### config.mk
export PLATFORM = asap7
export DESIGN_NAME = time_entry
export DESIGN_NICKNAME = d
export VERILOG_FILES = /design/src/rtl/time_entry_pkg.sv /design/src/rtl/time_entry_key_edge.sv /design/src/rtl/time_entry.sv
export SDC_FILE = /design/constraint.sdc
export NUM_CORES = 1
export LEC_CHECK = 0
export ABC_AREA = 0
export BUFFER_PORTS_ARGS = -buffer_cell BUFx2_ASAP7_75t_R
export CAP_MARGIN = 20
export CELL_PAD_IN_SITES_DETAIL_PLACEMENT = 1
export CELL_PAD_IN_SITES_GLOBAL_PLACEMENT = 1
export CORE_MARGIN = 1
export CORE_UTILIZATION = 37
export CORNER = WC
export CTS_CLUSTER_DIAMETER = 8
export CTS_CLUSTER_SIZE = 14
export DETAILED_ROUTE_END_ITERATION = 12
export GPL_TIMING_DRIVEN = 0
export MAX_ROUTING_LAYER = M5
export PLACE_DENSITY = 0.71
export SLEW_MARGIN = 0
export SYNTH_ARGS = -nofsm -noshare
export SYNTH_HDL_FRONTEND = slang
export SYNTH_SLANG_ARGS = --single-unit
### constraint.sdc
# times in ps, capacitances in fF
create_clock -name clk -period 541 [get_ports clk]
set_input_delay 0 -clock clk [delete_from_list [all_inputs] [get_ports clk]]
set_output_delay 0 -clock clk [all_outputs]
set_load 2 [all_outputs]
### src/rtl/time_entry_pkg.sv
// Shared types, limits and the BCD helper for the time-entry block.
package time_entry_pkg;

   typedef enum logic [2:0] {
      ST_IDLE     = 3'd0,
      ST_EDIT_HR  = 3'd1,
      ST_EDIT_MIN = 3'd2,
      ST_EDIT_SEC = 3'd3,
      ST_LOAD     = 3'd4
   } state_t;

   localparam logic [6:0] HR_MAX = 7'd23;
   localparam logic [6:0] MS_MAX = 7'd59;

   localparam logic [1:0] FS_NONE = 2'b00;
   localparam logic [1:0] FS_HR   = 2'b01;
   localparam logic [1:0] FS_MIN  = 2'b10;
   localparam logic [1:0] FS_SEC  = 2'b11;

   typedef struct packed {
      logic       valid;
      logic [6:0] value;
   } bcd_result_t;

   // Two BCD digits to binary, checked against an upper limit. The value is
   // only meaningful when valid is set; legal inputs never exceed 99, so
   // seven bits hold the full result before the caller narrows it.
   function automatic bcd_result_t bcd_to_bin(input logic [7:0] bcd,
                                              input logic [6:0] max_val);
      bcd_result_t res;
      logic [6:0]  tens;
      logic [6:0]  units;
      tens      = {3'b000, bcd[7:4]};
      units     = {3'b000, bcd[3:0]};
      res.value = tens * 7'd10 + units;
      res.valid = (bcd[7:4] <= 4'd9) && (bcd[3:0] <= 4'd9) && (res.value <= max_val);
      return res;
   endfunction

endpackage

### src/rtl/time_entry_key_edge.sv
// Key conditioner: two-flop synchronizer followed by a rising-edge detector.
// A held key yields a single one-cycle press pulse.
module key_edge (
   input  logic clk,
   input  logic rst,
   input  logic key_i,
   output logic press_o
);

   logic sync1_q;
   logic sync2_q;
   logic prev_q;

   // Synchronize the raw button level and remember the previous synced value.
   // NOTE: sequential state always uses non-blocking assignments so every flop
   // samples the pre-edge value of its neighbour.
   always_ff @(posedge clk or posedge rst) begin
      if (rst) begin
         sync1_q <= 1'b0;
         sync2_q <= 1'b0;
         prev_q  <= 1'b0;
      end else begin
         sync1_q <= key_i;
         sync2_q <= sync1_q;
         prev_q  <= sync2_q;
      end
   end

   // prev starts at 0 after reset, so a key held through reset still fires once.
   assign press_o = sync2_q & ~prev_q;

endmodule

### src/rtl/time_entry.sv
// Time-entry front end: walks the user through hours, minutes and seconds
// from BCD switches, then offers the result to the clock counter.
module time_entry
   import time_entry_pkg::*;
(
   input  logic       clk,
   input  logic       rst,
   input  logic       key_enter,
   input  logic       key_cancel,
   input  logic [7:0] sw_bcd,
   input  logic       load_ready,
   output logic       load_valid,
   output logic [4:0] load_hr,
   output logic [5:0] load_min,
   output logic [5:0] load_sec,
   output logic       edit_active,
   output logic [1:0] field_sel,
   output logic       err
);

   logic        enter_evt;
   logic        cancel_evt;

   state_t      state_q, state_d;
   logic [4:0]  hr_q, hr_d;
   logic [5:0]  min_q, min_d;
   logic [5:0]  sec_q, sec_d;
   logic        err_q, err_d;

   logic [6:0]  field_max;
   bcd_result_t conv;

   key_edge u_enter (
      .clk     (clk),
      .rst     (rst),
      .key_i   (key_enter),
      .press_o (enter_evt)
   );

   key_edge u_cancel (
      .clk     (clk),
      .rst     (rst),
      .key_i   (key_cancel),
      .press_o (cancel_evt)
   );

   // The hours field has a tighter limit than minutes and seconds.
   assign field_max = (state_q == ST_EDIT_HR) ? HR_MAX : MS_MAX;
   assign conv      = bcd_to_bin(sw_bcd, field_max);

   // State and captured fields; everything clears asynchronously on reset.
   always_ff @(posedge clk or posedge rst) begin
      if (rst) begin
         state_q <= ST_IDLE;
         hr_q    <= '0;
         min_q   <= '0;
         sec_q   <= '0;
         err_q   <= 1'b0;
      end else begin
         state_q <= state_d;
         hr_q    <= hr_d;
         min_q   <= min_d;
         sec_q   <= sec_d;
         err_q   <= err_d;
      end
   end

   // Next-state and field-capture logic; cancel takes priority over enter.
   always_comb begin
      // NOTE: every variable gets a hold default first so no path infers a latch.
      state_d = state_q;
      hr_d    = hr_q;
      min_d   = min_q;
      sec_d   = sec_q;
      err_d   = err_q;

      unique case (state_q)
         ST_IDLE: begin
            if (enter_evt) state_d = ST_EDIT_HR;
         end

         ST_EDIT_HR, ST_EDIT_MIN, ST_EDIT_SEC: begin
            if (cancel_evt) begin
               state_d = ST_IDLE;
               hr_d    = '0;
               min_d   = '0;
               sec_d   = '0;
               err_d   = 1'b0;
            end else if (enter_evt) begin
               if (conv.valid) begin
                  err_d = 1'b0;
                  unique case (state_q)
                     ST_EDIT_HR: begin
                        hr_d    = conv.value[4:0];
                        state_d = ST_EDIT_MIN;
                     end
                     ST_EDIT_MIN: begin
                        min_d   = conv.value[5:0];
                        state_d = ST_EDIT_SEC;
                     end
                     default: begin
                        sec_d   = conv.value[5:0];
                        state_d = ST_LOAD;
                     end
                  endcase
               end else begin
                  err_d = 1'b1;
               end
            end
         end

         ST_LOAD: begin
            if (load_ready) state_d = ST_IDLE;
         end

         default: state_d = ST_IDLE;
      endcase
   end

   // Status outputs decoded only from the registered state.
   always_comb begin
      edit_active = 1'b0;
      field_sel   = FS_NONE;
      load_valid  = 1'b0;
      unique case (state_q)
         ST_EDIT_HR: begin
            edit_active = 1'b1;
            field_sel   = FS_HR;
         end
         ST_EDIT_MIN: begin
            edit_active = 1'b1;
            field_sel   = FS_MIN;
         end
         ST_EDIT_SEC: begin
            edit_active = 1'b1;
            field_sel   = FS_SEC;
         end
         ST_LOAD:  load_valid = 1'b1;
         default:  ;
      endcase
   end

   assign load_hr  = hr_q;
   assign load_min = min_q;
   assign load_sec = sec_q;
   assign err      = err_q;

endmodule

==> impl_metrics.tcl, run 1 <==
set metrics [dict create \
    outcome "finished, final reports clean" \
    cts.sinks 27 \
    period_minus_slack_ps 491 \
    wl_um 499 \
    timing.hold.ws_ps 6.83 \
    first_iter_violations 22 \
    cp.required_ps 592 \
    gp_congestion 0.549 \
    cap_violations 0 \
    die_h_um 10.4 \
    area_growth_syn_to_layout_pct 27.3 \
    cts_tree "built" \
    ctsResizeCount 0 \
    final_common_cell "BUFx2" \
    final_cell_mix "BUFx2, INVx1, DFFASRHQNx1, TIEHIx1, AND2x2" \
    finalSetupViolCount 0 \
    grt_pass1_wl_um 831 \
    critical-path-top-delay-family "compound AO/OA/AOI/OAI gates" \
    ir_worst_vdd_uv 1270 \
    yosysSeqAreaShare_pct 39.1 \
    vias 1842 \
    grt_overflow 0 \
    wl_per_cell_um 1.54 \
    critPathMaxFanout 6 \
    grt_usage_pct 7.59 \
    rsz0062_at_grt "no" \
    clkLatencyLatePin_ps 74 \
    yosys_warnings 1 \
    max_slew.worst_pin.slew_ps 109 \
    place_area_um2 31.9 \
    synth_area_um2 26.2 \
    grt_pass1_vias 1841 \
    fin_setup_tns_ps 0 \
    hold_class "input pin to flip-flop" \
    drc 0 \
    viasPerCell 5.70 \
    ioPinCount 35 \
    cts.clk_slew.worst_paths_ps 67 \
    rows 30 \
    slowest_delay_ps 69 \
    syn_area_per_cell_um2 0.142 \
    numCtsBuffers 3 \
    slowest_stage "OA221x2" \
    finalCritPeriodShare_pct 90.7 \
    cp.buffers_inverters 4 \
    slew_headroom_pct 65.8 \
    clock-root-buffer "BUFx2" \
    grt_max_degree 18 \
    place.port_buffers 32 \
    drtAntennaViolNets 0 \
    power.leakage_uw 0.316 \
    fmax_mhz 2040 \
    path_class "input pin to flip-flop" \
    num_antenna_cells 0 \
    netlist_instances 184 \
    final_nets 279 \
    fin_area_um2 33.4 \
    final_layout_size_suffix_gt1_share_pct 45.6 \
    p_per_area_mw_per_mm2 6250 \
    die_w_um 10.4 \
    nFillCells 476 \
    finalMaxSlewViolations 0 \
    clk_path_buf_depth 2 \
    cts_hold_buf 16 \
    cts_setup_buffers 0 \
    utilization_pct 49.2 \
    dieArea_um2 108 \
    critPathLaunchType "input pin" \
    worstPathArrival_ps 542 \
    ys_types 35 \
    first_pass_iters 3 \
    coreArea_um2 67.8 \
    dp_hpwl_um 396 \
    cp-end-kind "flip-flop" \
    initial_core_util_pct 38.6 \
    h-tree-depth 1 \
    ys_ff_latch 27 \
    finClkSkew_ps 6.00 \
    crit_chain "BUFx2 -> AND2x4 -> FAx1 -> BUFx3 -> INVx4 -> FAx1 -> XOR2x2 -> XNOR2x2 -> OA211x2 -> OA221x2 -> AOI22x1 -> AO32x1 -> BUFx3" \
    hold_viol_final 0 \
]
[per-stage QoR]
stage	worst slack, ps	power [uW]	instances
after floorplan	-4.37	162	210
after global placement	-38.1	189	302
after detailed placement	-37.8	190	303
after CTS	47.1	211	323
after global routing	33.5	218	323
final	50.1	208	323
[layout make-up]
type	instances	area, um2	area share, %
timing repair buffer	49	3.73	11.2
inverter	30	1.37	4.11
sequential	27	10.2	30.7
buffer	12	1.27	3.80
multi-input combinational	114	13.5	40.6
tap	60	1.75	5.24
tie	27	1.18	3.54
clock buffer	4	0.292	0.874
[final timing paths]
kind	startpoint	end	slack, ps	cells after the start
min in group asynchronous	rst	load_min[4]$_DFFE_PP0P_	24	6
min	load_ready	state_q[2]$_DFFE_PP0P_	7	5
min reg2reg	u_cancel.sync1_q$_DFF_PP0_	u_cancel.sync2_q$_DFF_PP0_	67	1
max reg2reg	state_q[2]$_DFFE_PP0P_	load_sec[0]$_DFFE_PP0P_	56	6
max	sw_bcd[1]	load_sec[0]$_DFFE_PP0P_	50	13
max in group asynchronous	rst	u_cancel.sync1_q$_DFF_PP0_	474	6
[state kept, by name (all words and copies together) (netlist names)]
signal            cells
u_cancel.prev_q       1
u_enter.prev_q        1
u_enter.sync1_q       1
state_q               3
err                   1
load_hr               5
u_cancel.sync1_q      1
u_cancel.sync2_q      1
load_min              6
load_sec              6
u_enter.sync2_q       1
[tightest hold or removal path, delay by kind of cell]
| family | cells | cell delay, ps |
|---|---|---|
| AOI/OAI and AO/OA | 1 | 32 |
| and+or+nand+nor | 1 | 17 |
| buffers and inverters | 3 | 68 |
[where the power goes]
part | switching (uW) | leakage [uW] | internal (uW) | total, uW
Combinational | 61.7 | 0.247 | 59.4 | 121
Clock | 13.4 | 0.00377 | 5.90 | 19.3
Sequential | 6.83 | 0.0653 | 61.0 | 67.9
Total | 81.9 | 0.316 | 126 | 208
[cell families (layout without fill, tap and decap cells)]
family	Yosys count	in the layout	share of synthesized area, %
compound gates	44	44	23.6
xor+xnor	7	7	4.28
fa+ha+maj	3	3	2.06
buf+inv	42	95	9.35
flops	27	27	39.1
other cells	1	27	0.167
simple gates	60	60	21.5
[synthesized netlist by cell type]
library cell | count | area share, %
INVx1 | 30 | 5.0
DFFASRHQNx1 | 27 | 39
AND2x2 | 23 | 7.7
AND4x1 | 10 | 3.9
NOR2x1 | 9 | 3.0
NAND2x1 | 8 | 2.7
AO21x1 | 7 | 2.3
BUFx2 | 6 | 1.7
OA21x2 | 5 | 1.9
XOR2x2 | 5 | 3.1
AO211x2 | 4 | 3.6
AOI211x1 | 4 | 2.7
AOI22x1 | 4 | 2.2
AO221x1 | 3 | 1.7
AO22x1 | 3 | 1.5
AO32x1 | 3 | 1.3
BUFx3 | 3 | 1.0
BUFx6f | 3 | 1.7
NAND2x2 | 3 | 1.7
OA211x2 | 3 | 1.3
OAI21x1 | 3 | 1.3
FAx1 | 2 | 1.6
OR2x2 | 2 | 0.67
OR3x1 | 2 | 0.67
XNOR2x2 | 2 | 1.2
AND3x2 | 1 | 0.39
AND5x1 | 1 | 0.45
AO221x2 | 1 | 0.61
AO31x2 | 1 | 0.89
AOI21x1 | 1 | 0.45
MAJx2 | 1 | 0.50
OA221x2 | 1 | 0.89
OA31x2 | 1 | 0.83
OR4x1 | 1 | 0.39
TIEHIx1 | 1 | 0.17
[per-layer routing]
| metal | track usage (%) | routed length, um | part of all wire [%] | vias up |
|---|---|---|---|---|
| M5 | 2.34 | 23 | 4.6 | 0 |
| M6 | - | 0 | 0 | 0 |
| M7 | - | 0 | 0 | - |
| M2 | 13.4 | 212 | 42 | 1019 |
| M1 | - | - | - | 744 |
| M3 | 11.6 | 240 | 48 | 59 |
| M4 | 1.07 | 22 | 4.4 | 20 |
No activity file was read; power rests on OpenSTA's default activity.
==> run 2: changes to the inputs <==
- CORE_UTILIZATION: 37 -> 40
- PLACE_DENSITY: 0.71 -> 0.77
- SETUP_SLACK_MARGIN: unset -> 2.0
- SYNTH_HIERARCHICAL: unset -> 1
- SYNTH_MINIMUM_KEEP_SIZE: unset -> 0
==> run 2 against run 1 <==
Compared with the run above: critical path depth shrank 6; highest routed layer unchanged; critical endpoint is now load_min[4]$_DFFE_PP0P_; synthesized area decreased by 1.4%; setup slack got worse by 23 ps.
==> impl_metrics.tcl, run 2 <==
set metrics [dict create \
    outcome "finished, final reports clean" \
    ys_ff_latch 27 \
    r2r_cells 7 \
    viasPerCell 5.67 \
    finalMaxSlewViolations 0 \
    critPathLaunchType "flip-flop" \
    path_class "flip-flop to flip-flop" \
    syn_area_per_cell_um2 0.130 \
    worstPathArrival_ps 572 \
    ir_worst_vdd_uv 1320 \
    clock-root-buffer "BUFx2" \
    die_w_um 10.0 \
    yosys-top-cells-area "DFFASRHQNx1, OA211x2, AO21x1, INVx1, NOR2x1" \
    first_pass_iters 4 \
    final_common_cell "BUFx2" \
    multi_input_area_um2 12.9 \
    first_iter_violations 68 \
    yosysSeqAreaShare_pct 39.6 \
    hold_viol_final 0 \
    holdCritStartpoint "sw_bcd[1]" \
    cp.required_ps 599 \
    critPathMaxFanout 10 \
    finClkSkew_ps 8.43 \
    yosysMostFrequentCell "INVx1" \
    hold_depth 4 \
    area_growth_syn_to_layout_pct 27.0 \
    hold_end "load_hr[1]$_DFFE_PP0P_" \
    yosys_warnings 34 \
    clkLatencyLatePin_ps 79 \
    final_nets 295 \
    synth_top_area_cell "DFFASRHQNx1" \
    synth-async-reset-ratio_pct 100 \
    ioPinCount 35 \
    grt_usage_pct 8.65 \
    nFillCells 479 \
    p_comb_share_pct 56.2 \
    dp_hpwl_um 409 \
    final_cell_mix "BUFx2, INVx1, DFFASRHQNx1, TIEHIx1, AO21x1" \
    seqPwrFrac_pct 34.5 \
    synth_area_um2 25.8 \
    wl_m4_um 25 \
    slew_headroom_pct 66.0 \
    cts.sinks 27 \
    place.port_buffers 32 \
    rows 29 \
    worstReg2RegStart "state_q[0]$_DFFE_PP0P_" \
    switchingPower_uw 82.9 \
    clk_path_buf_depth 2 \
    rsz0062_at_grt "no" \
    power_frac_clock_pct 9.3 \
    grt_overflow 0 \
    ctsResizeCount 0 \
    fin_setup_tns_ps 0 \
    cts.clk_slew.worst_paths_ps 75 \
    final_layout_size_suffix_gt1_share_pct 41.2 \
    fmax_mhz 1950 \
    synth.top_cell.area_share_pct 39.6 \
    p_int_uw 130 \
    wl_per_cell_um 1.55 \
    power.leakage_uw 0.315 \
    power_uw 213 \
    initial_core_util_pct 41.3 \
    wl_m2_um 213 \
    ys_types 33 \
    max_slew.worst_pin.slew_ps 109 \
    drc 0 \
    num_antenna_cells 0 \
    regToRegSetupSlack_ps 27 \
    synthTopCellsByCount "INVx1, DFFASRHQNx1, AO21x1, NOR2x1, OA211x2" \
    gp_congestion 0.568 \
    grt_pass1_wl_um 862 \
    die_h_um 10.0 \
    drtAntennaViolNets 0 \
    grt_max_degree 22 \
    h-tree-depth 1 \
    seq_area_um2 10.2 \
    hold_class "input pin to flip-flop" \
    finalSetupViolCount 0 \
    power_switching_share_pct 38.9 \
    timing.hold.ws_ps 8.89 \
    cp-end-kind "flip-flop" \
    finalCritPeriodShare_pct 94.9 \
    wl_um 522 \
    dieArea_um2 101 \
    netlist_instances 199 \
    wl_m3_um 266 \
    coreArea_um2 62.6 \
    p_per_area_mw_per_mm2 6500 \
    vias 1910 \
    synth_flop_cell "DFFASRHQNx1" \
    period_minus_slack_ps 514 \
    cts_tree "built" \
    numCtsBuffers 3 \
    reg2reg_to "load_min[4]$_DFFE_PP0P_" \
    cap_violations 0 \
    grt_pass1_vias 1878 \
]
-- run 2: cell count changes after synthesis, sizes merged, moves of 6 or more --
cell	previous run	this run
AND2	23	12
OA211	3	14
AND4	10	1
NOR2	9	16
OR3	2	11
AO21	7	18
AND3	1	8
INV	30	36
-- run 2: per-stage QoR --
stage | utilization [%] | instances | cell area [um2] | setup slack (ps)
finish | 52.4 | 337 | 32.8 | 27.4
global route | 52.4 | 337 | 32.8 | 13.7
CTS | 51.8 | 334 | 32.4 | 25.8
detailed placement | 49.4 | 313 | 30.9 | 3.91
global placement | 49.4 | 313 | 30.9 | 7.83
floorplan | - | 223 | 26.9 | 31.9
-- run 2: how the worst max path moves through the flow --
stage	start	endpoint	slack [ps]	cells after the start
5_1_grt	state_q[0]$_DFFE_PP0P_	load_min[4]$_DFFE_PP0P_	14	7
3_3_place_gp	sw_bcd[4]	load_min[4]$_DFFE_PP0P_	8	11
3_5_place_dp	sw_bcd[4]	load_hr[4]$_DFFE_PP0P_	4	11
4_1_cts	state_q[0]$_DFFE_PP0P_	load_min[4]$_DFFE_PP0P_	26	7
2_1_floorplan	sw_bcd[4]	load_min[4]$_DFFE_PP0P_	32	11
6_report	state_q[0]$_DFFE_PP0P_	load_min[4]$_DFFE_PP0P_	27	7
-- run 2: area by class of cell --
cell class / count / area share, %
flip-flops and latches: 27 / 31.2
clock buffers: 3 / 0.667
repair buffers: 52 / 12.0
tie cells: 27 / 3.60
multi-input cells: 123 / 39.4
inverters: 36 / 5.07
well taps: 58 / 5.16
plain buffers: 10 / 2.62
clock inverters: 1 / 0.267
-- run 2: layer usage --
| layer | track usage (%) | up-vias | share of wire [%] |
|---|---|---|---|
| M1 | - | 775 | - |
| M5 | 2.09 | 0 | 3.3 |
| M3 | 14.1 | 61 | 51 |
| M7 | - | - | 0 |
| M6 | - | 0 | 0 |
| M4 | 1.51 | 21 | 4.8 |
| M2 | 14.5 | 1053 | 41 |
-- run 2: timing repair --
item | CTS | global route
setup buffers | 0 | 0
hold buffers | 17 | 1
hold endpoints to repair | 32 | 4
-- run 2: logic make-up (layout without fill, tap and decap cells) --
logic type                 after synthesis  after routing  synth area share [%]
AOI/OAI and AO/OA                       51             51                  21.5
other                                    3             27                 0.508
buffers and inverters                   46            102                  9.77
and+or+nand+nor                         63             63                  22.8
DFF                                     27             27                  39.6
adders and majority gates                3              3                  2.09
xor gates and xnor gates                 6              6                  3.78
-- run 2: power groups by stage --
stage	clock, uW	combinational (uW)	sequential [uW]
floorplan	0	91.2	73.9
global placement	0	118	74.8
detailed placement	0	119	75.0
CTS	20.6	120	73.7
global route	22.0	127	74.8
finish	19.9	120	73.5
-- run 2: worst max-delay path: stages (launching register included) --
cell         delay [ps]
DFFASRHQNx1         138
NAND2x1              61
OA211x2              62
BUFx2                61
INVx1                29
OR5x1                71
OR3x1                52
NAND3x1              20
==> run 3: changes to the inputs <==
==> constraint.sdc (replaced) <==
# times in ps, capacitances in fF
create_clock -name clk -period 541 [get_ports clk]
set_input_delay 54.1 -clock clk [delete_from_list [all_inputs] [get_ports clk]]
set_output_delay 54.1 -clock clk [all_outputs]
set_load 2 [all_outputs]
==> run 3 against run 2 <==
Compared with the run above: utilization is 0.72 points lower; first-iteration DRC count is 31% lower; cell area is 1.4% lower; register-to-register slack hardly changed; flip-flop and latch count stayed put; cell count is 3.3% lower; total power is 1.7% higher; critical endpoint unchanged; largest cell class unchanged; highest routed layer unchanged.
==> impl_metrics.tcl, run 3 (synthesized netlist as in run 2, its figures left out) <==
set metrics [dict create \
    cp.required_ps 597 \
    die_w_um 10.0 \
    cp-end-kind "flip-flop" \
    max_slew.worst_pin.slew_ps 103 \
    final_layout_size_suffix_gt1_share_pct 38.8 \
    wl_um 490 \
    power.leakage_uw 0.314 \
    finalSetupViolCount 0 \
    worstPathArrival_ps 570 \
    vias 1881 \
    dp_hpwl_um 385 \
    wl_m3_um 234 \
    drc 0 \
    final_cell_mix "BUFx2, INVx1, DFFASRHQNx1, TIEHIx1, AO21x1" \
    gp_congestion 0.558 \
    holdCritStartpoint "key_cancel" \
    grt_pass1_wl_um 830 \
    rsz0062_at_grt "no" \
    ctsResizeCount 0 \
    ioPinCount 35 \
    final_nets 284 \
    area_growth_syn_to_layout_pct 25.3 \
    rows 29 \
    finalMaxSlewViolations 0 \
    grt_usage_pct 8.19 \
    worstReg2RegStart "state_q[0]$_DFFE_PP0P_" \
    final_common_cell "BUFx2" \
    preCtsSetupSlack_ps -28.6 \
    initial_core_util_pct 41.3 \
    first_pass_iters 2 \
    p_int_uw 135 \
    finalCritPeriodShare_pct 95.1 \
    num_antenna_cells 0 \
    cts_tree "built" \
    numCtsBuffers 3 \
    drtAntennaViolNets 0 \
    grt_max_degree 22 \
    power_frac_clock_pct 11.2 \
    cts_hold_buf 6 \
    critPathLaunch "state_q[0]$_DFFE_PP0P_" \
    outcome "finished, final reports clean" \
    critPathLaunchType "flip-flop" \
    coreArea_um2 62.6 \
    clkLatencyLatePin_ps 75 \
    clk_path_buf_depth 2 \
    cts.sinks 27 \
    critPathMaxFanout 10 \
    cts.clk_slew.worst_paths_ps 70 \
    grt_overflow 0 \
    switchingPower_uw 81.8 \
    h-tree-depth 1 \
    wl_m2_um 206 \
    p_comb_share_pct 54.9 \
    clock-root-buffer "BUFx2" \
    power_uw 217 \
    hold_class "input pin to flip-flop" \
    fmax_mhz 1940 \
    wl_m4_um 34 \
    cap_violations 0 \
    first_iter_violations 47 \
    ir_worst_vdd_uv 1200 \
    seqPwrFrac_pct 33.9 \
    die_h_um 10.0 \
    dieArea_um2 101 \
    p_per_area_mw_per_mm2 6710 \
    viasPerCell 5.77 \
    wl_per_cell_um 1.50 \
    utilization_pct 51.7 \
    power_switching_share_pct 37.7 \
    path_class "flip-flop to flip-flop" \
    fin_setup_tns_ps 0 \
    finClkSkew_ps 7.40 \
    place.port_buffers 32 \
    slew_headroom_pct 67.7 \
    hold_viol_final 0 \
    cts_setup_buffers 0 \
    worst_slack_ps 26.5 \
    grt_pass1_vias 1874 \
    period_minus_slack_ps 514 \
]
==> run 3: changes by cell type in the layout (fill, tap and decap cells not counted), sizes merged <==
| cell | before | now |
|---|---|---|
| BUF | 65 | 55 |
| INV | 37 | 36 |
==> run 3: area by class of cell <==
class | count | area [um2]
plain buffers | 10 | 1.04
clock buffers | 4 | 0.423
fillers | 474 | 30.2
inverters | 36 | 1.66
multi-input cells | 123 | 13.0
flip-flops and latches | 27 | 10.2
well taps | 58 | 1.69
tie cells | 27 | 1.18
repair buffers | 41 | 3.13
==> run 3: power by group through the flow <==
| stage | combinational, uW | sequential (uW) | clock (uW) |
|---|---|---|---|
| final | 119 | 73.5 | 24.4 |
| after CTS | 120 | 73.8 | 25.0 |
| after global routing | 126 | 74.7 | 25.9 |
| after detailed placement | 119 | 75.1 | 0 |
| after floorplan | 91.6 | 73.9 | 0 |
| after global placement | 118 | 74.8 | 0 |
==> run 3: path summary, 6_finish.rpt <==
path	end	slack [ps]	cells past startpoint
setup / recovery	load_min[4]$_DFFE_PP0P_	27	7
hold / removal	u_cancel/sync1_q$_DFF_PP0_	17	3
setup reg to reg	load_min[4]$_DFFE_PP0P_	27	7
hold reg to reg	u_enter/sync2_q$_DFF_PP0_	68	1
max in group asynchronous	load_min[5]$_DFFE_PP0P_	437	5
min in group asynchronous	load_sec[4]$_DFFE_PP0P_	26	4
==> run 3: worst max-delay path, cell delays in order (launching register included) <==
cell and delay [ps]:
DFFASRHQNx1 137, NAND2x1 61, OA211x2 62, BUFx2 60, INVx1 28, OR5x1 71, OR3x1 52, NAND3x1 20
==> run 3: stage by stage <==
step           cells  hold WS (ps)  cell area, um2
4_1_cts          323          14.3            32.0
3_3_place_gp     313          60.9            31.1
5_1_grt          326          12.0            32.4
6_report         326          16.7            32.4
3_5_place_dp     313          61.2            31.1
2_1_floorplan    223          35.2            27.1
==> run 3: metal layers <==
metal,GRT usage (%),up-vias,part of all wire [%]
M1,-,752,-
M2,14.7,1032,42
M3,12.4,77,48
M4,1.88,20,6.9
M5,1.57,0,3.1
M6,-,0,0
M7,-,-,0
